File: config.mk
export PLATFORM = asap7
export DESIGN_NAME = stream_burst_ctrl
export DESIGN_NICKNAME = d
export VERILOG_FILES = /design/src/rtl/stream_burst_ctrl_pkg.sv /design/src/rtl/stream_burst_ctrl_beat_counter.sv /design/src/rtl/stream_burst_ctrl.sv
export SDC_FILE = /design/constraint.sdc
export NUM_CORES = 1
export LEC_CHECK = 0
export ABC_CLOCK_PERIOD_IN_PS = 290
export BUFFER_PORTS_ARGS = -buffer_cell BUFx2_ASAP7_75t_R
export CAP_MARGIN = 20
export CORE_MARGIN = 1
export CORE_UTILIZATION = 35
export CORNER = TC
export DETAILED_ROUTE_END_ITERATION = 10
export MAX_ROUTING_LAYER = M5
export PLACE_DENSITY = 0.66
export SYNTH_ARGS = -nofsm -noshare
export SYNTH_HDL_FRONTEND = slang
export SYNTH_SLANG_ARGS = --single-unit
export TNS_END_PERCENT = 20
File: constraint.sdc
# times in ps, capacitances in fF
create_clock -name clk -period 290 [get_ports clk]
set_clock_uncertainty 15 [all_clocks]
set_input_delay 29 -clock clk [delete_from_list [all_inputs] [get_ports clk]]
set_output_delay 29 -clock clk [all_outputs]
set_load 1 [all_outputs]
File: src/rtl/stream_burst_ctrl_pkg.sv
// Shared types for the HPU result-path egress sequencer.
// Latency: n/a (types and constants only).
// Backpressure: n/a.
//   stream_state_t : sequencer FSM states
//   SETTLE_W       : width of the settle-delay counter (SETTLE up to 15)
package stream_pkg;

  typedef enum logic [1:0] {
    IDLE   = 2'd0,
    SETTLE = 2'd1,
    SEND   = 2'd2
  } stream_state_t;

  localparam int SETTLE_W = 4;

endpackage

File: src/rtl/stream_burst_ctrl_beat_counter.sv
// Beat index counter for one egress burst; index stops at the final beat, never wraps.
// Latency: index updates one cycle after an accepted beat.
// Backpressure: advances only on i_en (beat accepted), otherwise holds its value.
//   clk, rst     : clock, synchronous active-high reset
//   i_load_zero  : force the index back to 0 on the next edge
//   i_en         : a beat was accepted this cycle
//   i_fin        : index of the final beat of the burst
//   o_index      : current beat index
//   o_is_last    : current index equals i_fin
module beat_counter #(
  parameter int IDX_W = 2
) (
  input  logic             clk,
  input  logic             rst,
  input  logic             i_load_zero,
  input  logic             i_en,
  input  logic [IDX_W-1:0] i_fin,
  output logic [IDX_W-1:0] o_index,
  output logic             o_is_last
);

  logic [IDX_W-1:0] r_idx;

  always_ff @(posedge clk) begin
    if (rst) begin
      r_idx <= '0;
    end else if (i_load_zero) begin
      r_idx <= '0;
    end else if (i_en && !o_is_last) begin
      r_idx <= r_idx + IDX_W'(1);
    end
  end

  assign o_index   = r_idx;
  assign o_is_last = (r_idx == i_fin);

endmodule

File: src/rtl/stream_burst_ctrl.sv
// AXI-Stream egress sequencer: each 'last' trigger waits SETTLE cycles, then emits one burst.
// Latency: trigger at cycle t -> first o_dst_valid at t+max(SETTLE,1)+1 when starting from idle.
// Backpressure: beats hold (valid/index/last stable) until i_dst_ready; extra triggers queue.
//   Optional feature macro STREAM_BURST_LEN_EN: adds i_burst_len (beats-1 per burst,
//   clamped to BEATS-1, sampled when the FSM enters SETTLE). Without it len = BEATS-1.
//   Ports: clk, rst (sync, active-high); i_last trigger; i_dst_ready = TREADY;
//   o_dst_valid = TVALID; o_dst_last = TLAST; o_stream_i beat index; o_stream_v accept
//   strobe; o_busy activity flag; o_overflow sticky lost-trigger flag.
module stream_burst_ctrl #(
  parameter int SETTLE = 2,
  parameter int BEATS  = 4,
  parameter int IDX_W  = $clog2(BEATS > 1 ? BEATS : 2),
  parameter int PEND_W = 2
) (
  input  logic             clk,
  input  logic             rst,
  input  logic             i_last,
  input  logic             i_dst_ready,
`ifdef STREAM_BURST_LEN_EN
  input  logic [IDX_W-1:0] i_burst_len,
`endif
  output logic             o_dst_valid,
  output logic             o_dst_last,
  output logic [IDX_W-1:0] o_stream_i,
  output logic             o_stream_v,
  output logic             o_busy,
  output logic             o_overflow
);

  import stream_pkg::*;

  localparam logic [IDX_W-1:0]    LEN_MAX     = IDX_W'(BEATS - 1);
  localparam logic [PEND_W-1:0]   PEND_MAX    = '1;
  localparam logic [SETTLE_W-1:0] SETTLE_LOAD = SETTLE_W'(SETTLE);

  stream_state_t         r_state;
  stream_state_t         w_state_nxt;
  logic [SETTLE_W-1:0]   r_settle_cnt;
  logic [PEND_W-1:0]     r_pend;
  logic                  r_ovf;
  logic [IDX_W-1:0]      w_len;
  logic [IDX_W-1:0]      w_idx;
  logic                  w_is_last;
  logic                  w_hs;
  logic                  w_final;
  logic                  w_enter_settle;
  logic                  w_add;
  logic                  w_consume;
  logic                  w_settle_done;

  // o_dst_valid is decoded from the state register only, so i_dst_ready never
  // reaches valid/last/index combinationally.
  assign w_hs    = o_dst_valid & i_dst_ready;
  assign w_final = w_hs & w_is_last;

  // A settle count of 0 or 1 ends SETTLE this cycle; SETTLE=0 therefore still
  // spends one cycle in SETTLE.
  assign w_settle_done = (r_settle_cnt == '0) || (r_settle_cnt == SETTLE_W'(1));

  assign w_enter_settle = (r_state != stream_pkg::SETTLE) && (w_state_nxt == stream_pkg::SETTLE);

  // A trigger queues whenever it cannot start a burst directly: FSM busy, or
  // older triggers already waiting ahead of it.
  assign w_add     = i_last && ((r_state != stream_pkg::IDLE) || (r_pend != '0));
  assign w_consume = w_enter_settle && (r_pend != '0);

  // ---------------- FSM: state register ----------------
  always_ff @(posedge clk) begin
    if (rst) begin
      r_state <= stream_pkg::IDLE;
    end else begin
      r_state <= w_state_nxt;
    end
  end

  // ---------------- FSM: next state ----------------
  always_comb begin
    w_state_nxt = r_state;
    unique case (r_state)
      stream_pkg::IDLE: begin
        if (i_last || (r_pend != '0)) w_state_nxt = stream_pkg::SETTLE;
      end
      stream_pkg::SETTLE: begin
        if (w_settle_done) w_state_nxt = stream_pkg::SEND;
      end
      stream_pkg::SEND: begin
        if (w_final) w_state_nxt = (r_pend != '0) ? stream_pkg::SETTLE : stream_pkg::IDLE;
      end
      default: w_state_nxt = stream_pkg::IDLE;
    endcase
  end

  // ---------------- FSM: outputs ----------------
  always_comb begin
    o_dst_valid = (r_state == stream_pkg::SEND);
    o_dst_last  = (r_state == stream_pkg::SEND) && w_is_last;
    o_busy      = (r_state != stream_pkg::IDLE) || (r_pend != '0);
  end

  assign o_stream_v = w_hs;
  assign o_stream_i = w_idx;
  assign o_overflow = r_ovf;

  // Settle delay: loaded on entry, counts down independently of i_dst_ready.
  always_ff @(posedge clk) begin
    if (rst) begin
      r_settle_cnt <= '0;
    end else if (w_enter_settle) begin
      r_settle_cnt <= SETTLE_LOAD;
    end else if ((r_state == stream_pkg::SETTLE) && (r_settle_cnt != '0)) begin
      r_settle_cnt <= r_settle_cnt - SETTLE_W'(1);
    end
  end

  // Pending-trigger counter. Add and consume in the same cycle cancel out, so a
  // saturated counter only loses a trigger when nothing is being consumed.
  always_ff @(posedge clk) begin
    if (rst) begin
      r_pend <= '0;
      r_ovf  <= 1'b0;
    end else if (w_add && !w_consume) begin
      if (r_pend == PEND_MAX) begin
        r_ovf <= 1'b1;
      end else begin
        r_pend <= r_pend + PEND_W'(1);
      end
    end else if (w_consume && !w_add) begin
      r_pend <= r_pend - PEND_W'(1);
    end
  end

`ifdef STREAM_BURST_LEN_EN
  logic [IDX_W-1:0] r_len;

  // Length is frozen for the whole burst at SETTLE entry.
  always_ff @(posedge clk) begin
    if (rst) begin
      r_len <= LEN_MAX;
    end else if (w_enter_settle) begin
      r_len <= (i_burst_len > LEN_MAX) ? LEN_MAX : i_burst_len;
    end
  end

  assign w_len = r_len;
`else
  assign w_len = LEN_MAX;
`endif

  // Index is held at 0 outside SEND and cleared by the final handshake, so every
  // burst (back-to-back or from idle) starts at beat 0.
  beat_counter #(
    .IDX_W (IDX_W)
  ) u_beat_counter (
    .clk         (clk),
    .rst         (rst),
    .i_load_zero ((r_state != stream_pkg::SEND) || w_final),
    .i_en        (w_hs),
    .i_fin       (w_len),
    .o_index     (w_idx),
    .o_is_last   (w_is_last)
  );

endmodule
==> results of run 1 <==
## Yosys cell counts (2+ instances only)
cell	n
DFFHQNx1	11
INVx1	13
AOI21x1	3
AND3x1	10
NOR2x1	2
AND2x2	3
OA21x2	2
OR3x1	5
OA211x2	5
AO21x1	3
AND4x1	2
NAND2x1	4
## tightest hold or removal path, cell delays in order
cell and delay (ps):
BUFx2 13, BUFx2 21, NOR2x1 12
## placed cells by master, fill, tap and decap left out
master and n:
BUFx2 15, AND3x1 10, AND4x1 2, XNOR2x2 1
NAND2x1 4, AO21x1 3, OA211x2 5, OR5x1 1
OA21x2 2, OR3x1 5, OA22x2 1, INVx3 1
NOR2x1 2, DFFHQNx1 11, AND2x2 3, OR4x1 1
BUFx3 3, AOI21x1 3, INVx1 13, AOI221x1 1
## metrics by stage
stage | hold WS (ps) | area, um^2 | total power [W] | std cells
2_1_floorplan | 11.24 | 8.281 | 0.00009404 | 69
3_3_place_gp | 35.18 | 10.26 | 0.0001044 | 116
3_5_place_dp | 35.81 | 10.26 | 0.0001045 | 116
4_1_cts | 3.244 | 10.63 | 0.0001328 | 121
5_1_grt | 1.998 | 10.63 | 0.0001373 | 121
6_report | 4.204 | 10.63 | 0.0001318 | 121
## sequential cells by signal, indices dropped and copies added, names as in the netlist
signal	count
o_overflow	1
r_pend	2
r_settle_cnt	4
r_state	2
u_beat_counter.o_index	2
## per-layer routing
metal / GRT usage [%] / up-vias
M1: - / 275
M2: 8.817 / 313
M3: 7.269 / 15
M4: 2.316 / 11
M5: 2.102 / 0
M6: - / 0
M7: - / -
## where the power goes
group	leakage, nW	total [W]	switching [W]	internal (W)
combinational	6.12	0.0000468	0.0000225	0.0000242
sequential	2.44	0.0000562	0.00000438	0.0000518
clock	0.273	0.0000289	0.0000149	0.0000140
## cell type report
type,count,area (um^2)
Inverter,14,0.6415
Timing Repair Buffer,14,1.064
Clock buffer,4,0.2916
Tap cell,34,0.9914
Fill cell,124,11.43
Sequential cell,11,3.208
Multi-Input combinational cell,44,4.432
## kinds of logic after synthesis
group	share of synthesized area, %
xor+xnor	1.937
buf+inv	7.746
compound gates	21.13
simple gates	30.46
flops	38.73
## path summary, 6_finish.rpt
path,from,endpoint,slack [ps],cells after the start
max reg2reg,r_state[1]$_SDFF_PP0_,r_pend[0]$_SDFFE_PP0P_,24,4
min reg2reg,r_pend[0]$_SDFFE_PP0P_,r_pend[1]$_SDFFE_PP0P_,49,1
max,r_state[1]$_SDFF_PP0_,r_pend[0]$_SDFFE_PP0P_,24,4
min,rst,r_settle_cnt[1]$_SDFFE_PP0P_,4,3
==> flow_summary.json, run 1 <==
{
  "status": "complete, no violations",
  "dp_hpwl_um": 109.1,
  "tritoncts": "built",
  "powerDensity_mw_per_mm2": 12400,
  "synth_top_area_cell": "DFFHQNx1",
  "grt_max_degree": 8,
  "start_util_pct": 37.54,
  "cts_resized": 0,
  "numPortBuffers": 10,
  "crit_slowest_cell": "DFFHQNx1",
  "dr_wl_m4_um": 7,
  "crit_type": "reg -> reg",
  "synth-main-ff-cell": "DFFHQNx1",
  "maxSlewViolCount": 0,
  "min_period_ps": 266.4,
  "fmax_mhz": 3754,
  "path_max_fanout": 7,
  "path_clk_slew_ps": 22,
  "wl_m3_um": 65,
  "wl_per_cell_um": 1.165,
  "clkSinkCount": 11,
  "drt_first_pass_iters": 2,
  "crit_buf_inv": 0,
  "fin_nets": 92,
  "tns_ps": 0,
  "max_slew_margin_pct": 82.20,
  "async_flop_share_pct": 0,
  "die_width_um": 6.864,
  "insertion_delay_ps": 40,
  "ioPinCount": 11,
  "start_kind": "register",
  "hp-class": "in -> reg",
  "end_kind": "register",
  "syn_inst": 69,
  "cts_buffers": 3,
  "fin_crit_sh_pct": 91.85,
  "synth_cell_types": 18,
  "ant_nets": 0,
  "ys_top_cells_by_area": "DFFHQNx1, AND3x1, OA211x2",
  "gp_congestion": 0.5035,
  "synth-seq-area-share_pct": 38.73,
  "wl_m2_um": 62,
  "critPathMostFrequentCell": "OA211x2",
  "drive_above_1_share_pct": 35.63,
  "synth_seq_cells": 11,
  "grt_pass1_wl_um": 255,
  "synth_top_area_share_pct": 38.73,
  "drt_iter0_markers": 8,
  "cellLeakagePower_nw": 8.826,
  "die_y_um": 6.864,
  "synth_area_um2": 8.281,
  "via_count": 614,
  "highest_layer": "M5",
  "drv_cap": 0,
  "setup_viol": 0,
  "globalRoute.totalOverflow": 0,
  "fin_util_pct": 48.18,
  "syn_to_final_growth_pct": 28.35,
  "cts_htree_levels": 1,
  "hold_buffers": 1,
  "rsz0062_at_grt": "no",
  "worstPathRequired_ps": 312,
  "worstMarginPinSlew_ps": 56.96,
  "row_count": 17,
  "worstPathCellList": "OR5x1, OA211x2, OR3x1, OA211x2",
  "ir_worst_vdd_v": 0.004420,
  "preCtsSetupSlack_ps": 27.90,
  "syn_avg_cell_area_um2": 0.1200,
  "via_per_inst": 5.074,
  "finalWorstSetupSlack_ps": 23.62,
  "finalWirelength_um": 141,
  "grt.total_usage_pct": 5.382,
  "hold_violations": 0,
  "drcViolationCount": 0,
  "yosys_warnings": 1,
  "worstPathArrival_ps": 288,
  "cts_setup_buffers": 0,
  "syn_nets": 73,
  "coreArea_um2": 22.06,
  "grt_pass1_vias": 639,
  "design.die.area_um2": 47.11,
  "critPathTopFamily": "simple AND/OR/NAND/NOR gates",
  "n_antenna_cell": 0,
  "cts.path.max_buffers": 2,
  "worst_path_largest_cell_delay_ps": 73,
  "root_buffer": "BUFx2"
}
No activity file was read; power rests on OpenSTA's default activity.
==> inputs of run 2 (changes only) <==
--- a/config.mk
+++ b/config.mk
@@ -8,12 +8,14 @@
 export ABC_CLOCK_PERIOD_IN_PS = 290
 export BUFFER_PORTS_ARGS = -buffer_cell BUFx2_ASAP7_75t_R
 export CAP_MARGIN = 20
+export CELL_PAD_IN_SITES_DETAIL_PLACEMENT = 1
+export CELL_PAD_IN_SITES_GLOBAL_PLACEMENT = 1
 export CORE_MARGIN = 1
 export CORE_UTILIZATION = 35
 export CORNER = TC
 export DETAILED_ROUTE_END_ITERATION = 10
 export MAX_ROUTING_LAYER = M5
-export PLACE_DENSITY = 0.66
+export PLACE_DENSITY = 0.78
 export SYNTH_ARGS = -nofsm -noshare
 export SYNTH_HDL_FRONTEND = slang
 export SYNTH_SLANG_ARGS = --single-unit
==> constraint.sdc (replaced) <==
# times in ps, capacitances in fF
create_clock -name clk -period 290 [get_ports clk]
set_clock_uncertainty 15 [all_clocks]
set_input_delay 29 -clock clk [delete_from_list [all_inputs] [get_ports clk]]
set_output_delay 29 -clock clk [all_outputs]
set_load 0.5 [all_outputs]
==> run 2 against run 1 <==
- routed wire length is 11% higher
- combinational power hardly changed
- worst setup slack worse by 2.2 ps
- maximum frequency is 0.81% lower
- count of clock-buffer cells in the layout stayed put
- largest cell class unchanged
- global-route usage is 0.19 points higher
- clock power is 2% higher
- highest routed layer unchanged
- cell count stayed put
- critical endpoint unchanged
- cell area stayed put
- flip-flop and latch count stayed put
- worst hold slack better by 0.22 ps
==> flow_summary.json, run 2 (synthesis gave the netlist of run 1 again) <==
{
  "grt_pass1_vias": 680,
  "syn_to_final_growth_pct": 28.35,
  "start_kind": "register",
  "combPwrFrac_pct": 35.2,
  "setup_viol": 0,
  "final_area_um2": 10.63,
  "worstPathRequired_ps": 311,
  "fin_crit_sh_pct": 92.60,
  "maxSlewViolCount": 0,
  "globalRoute.totalOverflow": 0,
  "highest_layer": "M5",
  "max_slew_margin_pct": 82.50,
  "worstMarginPinSlew_ps": 56.01,
  "die_y_um": 6.864,
  "hp-class": "in -> reg",
  "cts.path.max_buffers": 2,
  "die_width_um": 6.864,
  "numPortBuffers": 10,
  "crit_type": "reg -> reg",
  "coreArea_um2": 22.06,
  "p_seq_share_pct": 42.5,
  "design.die.area_um2": 47.11,
  "fmax_mhz": 3724,
  "clkSinkCount": 11,
  "tns_ps": 0,
  "drt_iter0_markers": 17,
  "cts_htree_levels": 1,
  "largest_reg_flops": 4,
  "regMostFlops": "r_settle_cnt",
  "path_max_fanout": 5,
  "final_cell_mix": "BUFx2, INVx1, DFFHQNx1",
  "drcViolationCount": 0,
  "drt_first_pass_iters": 2,
  "fin_nets": 92,
  "gp_congestion": 0.5151,
  "clock_power_share_pct": 22.2,
  "wl_m2_um": 63,
  "drv_cap": 0,
  "ant_nets": 0,
  "root_buffer": "BUFx2",
  "swShare_pct": 31.93,
  "cts_buffers": 3,
  "cts_resized": 0,
  "finalWirelength_um": 156,
  "ioPinCount": 11,
  "dr_wl_m4_um": 11,
  "power_switching_w": 0.00004216,
  "ir_worst_vdd_v": 0.003034,
  "grt_pass1_wl_um": 269,
  "rsz0062_at_grt": "no",
  "layout_commonest_cell": "BUFx2",
  "critPathMostFrequentCell": "OA211x2",
  "end_kind": "register",
  "start_util_pct": 37.54,
  "powerDensity_mw_per_mm2": 12420,
  "drive_above_1_share_pct": 35.63,
  "dp_cells": 116,
  "path_clk_slew_ps": 21,
  "crit_slowest_cell": "DFFHQNx1",
  "grt_max_degree": 8,
  "worst_path_largest_cell_delay_ps": 63,
  "min_period_ps": 268.5,
  "dp_hpwl_um": 122.4,
  "via_per_inst": 5.545,
  "n_antenna_cell": 0,
  "cellLeakagePower_nw": 8.826,
  "worstPathArrival_ps": 290,
  "status": "complete, no violations",
  "wl_per_cell_um": 1.289,
  "worstPathCellList": "INVx3, OR5x1, OA211x2, OR3x1, OA211x2",
  "row_count": 17,
  "cts_setup_buffers": 0,
  "p_int_w": 0.00008987,
  "via_count": 671,
  "instances_no_fill": 121,
  "wl_m3_um": 72,
  "hold_ws_ps": 4.420,
  "grt.total_usage_pct": 5.576,
  "insertion_delay_ps": 40,
  "hold_violations": 0,
  "placed_cell_area_um2": 10.26,
  "tritoncts": "built"
}
## run 2: cell counts in the layout (fill, tap and decap cells not counted)
Identical to the previous run, type by type.
## run 2: what timing repair did
item / CTS / global route
hold buffers: 1 / 0
endpoints found under the hold margin: 3 / 0
endpoints found under the setup margin: 0 / 0
## run 2: path summary, 6_finish.rpt
| path | slack, ps | cells past startpoint | from | endpoint |
|---|---|---|---|---|
| setup / recovery | 21 | 5 | r_state[0]$_SDFF_PP0_ | r_pend[0]$_SDFFE_PP0P_ |
| hold / removal | 4 | 3 | rst | r_settle_cnt[1]$_SDFFE_PP0P_ |
| setup reg to reg | 21 | 5 | r_state[0]$_SDFF_PP0_ | r_pend[0]$_SDFFE_PP0P_ |
| hold reg to reg | 49 | 1 | r_pend[0]$_SDFFE_PP0P_ | r_pend[1]$_SDFFE_PP0P_ |
## run 2: area by class of cell
| class | count | area (um^2) |
|---|---|---|
| sequential | 11 | 3.208 |
| tap | 34 | 0.9914 |
| multi-input combinational | 44 | 4.432 |
| clock buffer | 4 | 0.2916 |
| fill | 166 | 11.43 |
| inverter | 14 | 0.6415 |
| timing repair buffer | 14 | 1.064 |
## run 2: metrics by stage
step | setup WS, ps | utilization (%) | power [W]
6_report | 21.45 | 48.18 | 0.0001320
5_1_grt | 14.47 | 48.18 | 0.0001371
4_1_cts | 22.27 | 48.18 | 0.0001323
3_5_place_dp | 27.64 | 46.53 | 0.0001044
3_3_place_gp | 29.52 | 46.53 | 0.0001039
2_1_floorplan | 16.79 | - | 0.00009346
## run 2: critical path: cells and delay by family (launching register included)
kind	cells	cell delay (ps)
flops	1	63
compound gates	2	81
buf+inv	1	14
simple gates	2	91
## run 2: metal layers
layer | up-vias | track usage [%]
M4 | 8 | 0.8576
M3 | 37 | 8.186
M5 | 0 | 2.364
M1 | 275 | -
M2 | 351 | 9.583
M6 | 0 | -
M7 | - | -
## run 2: power groups by stage
stage | sequential (W) | combinational (W) | clock, W
2_1_floorplan | 0.0000598 | 0.0000337 | 0
3_3_place_gp | 0.0000579 | 0.0000460 | 0
3_5_place_dp | 0.0000580 | 0.0000465 | 0
4_1_cts | 0.0000561 | 0.0000468 | 0.0000294
5_1_grt | 0.0000565 | 0.0000492 | 0.0000314
6_report | 0.0000561 | 0.0000465 | 0.0000294
==> inputs of run 3 (changes only) <==
--- a/config.mk
+++ b/config.mk
@@ -7,7 +7,6 @@
 export LEC_CHECK = 0
 export ABC_CLOCK_PERIOD_IN_PS = 290
 export BUFFER_PORTS_ARGS = -buffer_cell BUFx2_ASAP7_75t_R
-export CAP_MARGIN = 20
 export CELL_PAD_IN_SITES_DETAIL_PLACEMENT = 1
 export CELL_PAD_IN_SITES_GLOBAL_PLACEMENT = 1
 export CORE_MARGIN = 1
@@ -15,7 +14,7 @@
 export CORNER = TC
 export DETAILED_ROUTE_END_ITERATION = 10
 export MAX_ROUTING_LAYER = M5
-export PLACE_DENSITY = 0.78
+export PLACE_DENSITY_LB_ADDON = 0.15
 export SYNTH_ARGS = -nofsm -noshare
 export SYNTH_HDL_FRONTEND = slang
 export SYNTH_SLANG_ARGS = --single-unit
==> run 3 against run 2 <==
- global-route usage rose by 0.17 points
- combinational power barely moved
- sequential power is essentially flat
- sequential share of layout area stayed put
- via count decreased by 4.8%
- routed wire length grew 0.64%
- power is essentially flat
- count of clock-buffer cells in the layout unchanged
- critical path depth unchanged
- register-to-register slack about the same
==> flow_summary.json, run 3 (synthesis gave the netlist of run 1 again) <==
{
  "drt_first_pass_iters": 2,
  "cts_setup_buffers": 0,
  "numPortBuffers": 10,
  "finalWirelength_um": 157,
  "cellLeakagePower_nw": 8.826,
  "final_cell_mix": "BUFx2, INVx1, DFFHQNx1",
  "powerDensity_mw_per_mm2": 12420,
  "syn_to_final_growth_pct": 28.35,
  "die_width_um": 6.864,
  "hp-class": "in -> reg",
  "cts_buffers": 3,
  "worstPathRequired_ps": 312,
  "tritoncts": "built",
  "cts.path.max_buffers": 2,
  "drt_iter0_markers": 22,
  "n_antenna_cell": 0,
  "ir_worst_vdd_v": 0.003353,
  "maxSlewViolCount": 0,
  "crit_type": "reg -> reg",
  "worstMarginPinSlew_ps": 56.53,
  "coreArea_um2": 22.06,
  "path_clk_slew_ps": 21,
  "tns_ps": 0,
  "via_per_inst": 5.281,
  "insertion_delay_ps": 40,
  "globalRoute.totalOverflow": 0,
  "layout_commonest_cell": "BUFx2",
  "fin_crit_sh_pct": 93.10,
  "wl_per_cell_um": 1.298,
  "min_period_ps": 270.0,
  "rsz0062_at_grt": "no",
  "cts_htree_levels": 1,
  "cts_resized": 0,
  "fmax_mhz": 3704,
  "grt.total_usage_pct": 5.746,
  "start_kind": "register",
  "regMostFlops": "r_settle_cnt",
  "hold_buffers": 1,
  "max_slew_margin_pct": 82.33,
  "end_kind": "register",
  "worstPathArrival_ps": 292,
  "dp_hpwl_um": 128.8,
  "die_y_um": 6.864,
  "largest_reg_flops": 4,
  "grt_max_degree": 8,
  "via_count": 639,
  "ioPinCount": 11,
  "grt_pass1_vias": 681,
  "grt_pass1_wl_um": 277,
  "ant_nets": 0,
  "status": "complete, no violations",
  "gp_congestion": 0.5203,
  "design.die.area_um2": 47.11,
  "path_max_fanout": 5,
  "drv_cap": 0,
  "setup_viol": 0,
  "start_util_pct": 37.54,
  "row_count": 17,
  "hold_violations": 0,
  "drcViolationCount": 0,
  "root_buffer": "BUFx2",
  "hold_ws_ps": 5.161,
  "fin_nets": 92,
  "drive_above_1_share_pct": 35.63,
  "clkSinkCount": 11
}
## run 3: layout make-up
cell class	instances	area, um^2
repair buffers	14	1.064
clock buffers	4	0.2916
fillers	163	11.43
inverters	14	0.6415
flip-flops and latches	11	3.208
multi-input cells	44	4.432
well taps	34	0.9914
## run 3: worst paths after layout
check,from,to,slack (ps),depth (start not counted)
setup / recovery,r_state[0]$_SDFF_PP0_,r_pend[0]$_SDFFE_PP0P_,20,5
hold / removal,rst,r_state[0]$_SDFF_PP0_,5,3
setup reg to reg,r_state[0]$_SDFF_PP0_,r_pend[0]$_SDFFE_PP0P_,20,5
hold reg to reg,r_settle_cnt[3]$_SDFFE_PP0P_,r_settle_cnt[3]$_SDFFE_PP0P_,50,2
## run 3: critical path: stages, from the launching register on
cell	delay, ps
DFFHQNx1	63
INVx3	14
OR5x1	61
OA211x2	46
OR3x1	31
OA211x2	35
## run 3: stage by stage
stage / setup WS, ps / cell area (um^2) / instances / total power (W) / util, %
6_report: 20.00 / 10.63 / 121 / 0.0001321 / 48.18
4_1_cts: 21.25 / 10.63 / 121 / 0.0001328 / 48.18
2_1_floorplan: 16.79 / 8.281 / 69 / 0.00009346 / -
3_3_place_gp: 29.65 / 10.26 / 116 / 0.0001041 / 46.53
5_1_grt: 13.43 / 10.63 / 121 / 0.0001375 / 48.18
3_5_place_dp: 26.89 / 10.26 / 116 / 0.0001046 / 46.53
## run 3: power by group
part           leakage (nW)  switching (W)   total, W  internal (W)
Sequential             2.44     0.00000449  0.0000562     0.0000517
Clock                 0.273      0.0000151  0.0000291     0.0000140
Combinational          6.12      0.0000226  0.0000467     0.0000242
Total                  8.83      0.0000422   0.000132     0.0000899
## run 3: metal layers
metal	wire length, um	share of wire [%]	track usage (%)	vias to the layer above
M3	76	48	8.251	26
M4	7	4.5	1.544	8
M6	0	0	-	0
M5	6	3.8	2.102	0
M7	0	0	-	-
M2	67	43	9.777	330
M1	-	-	-	275
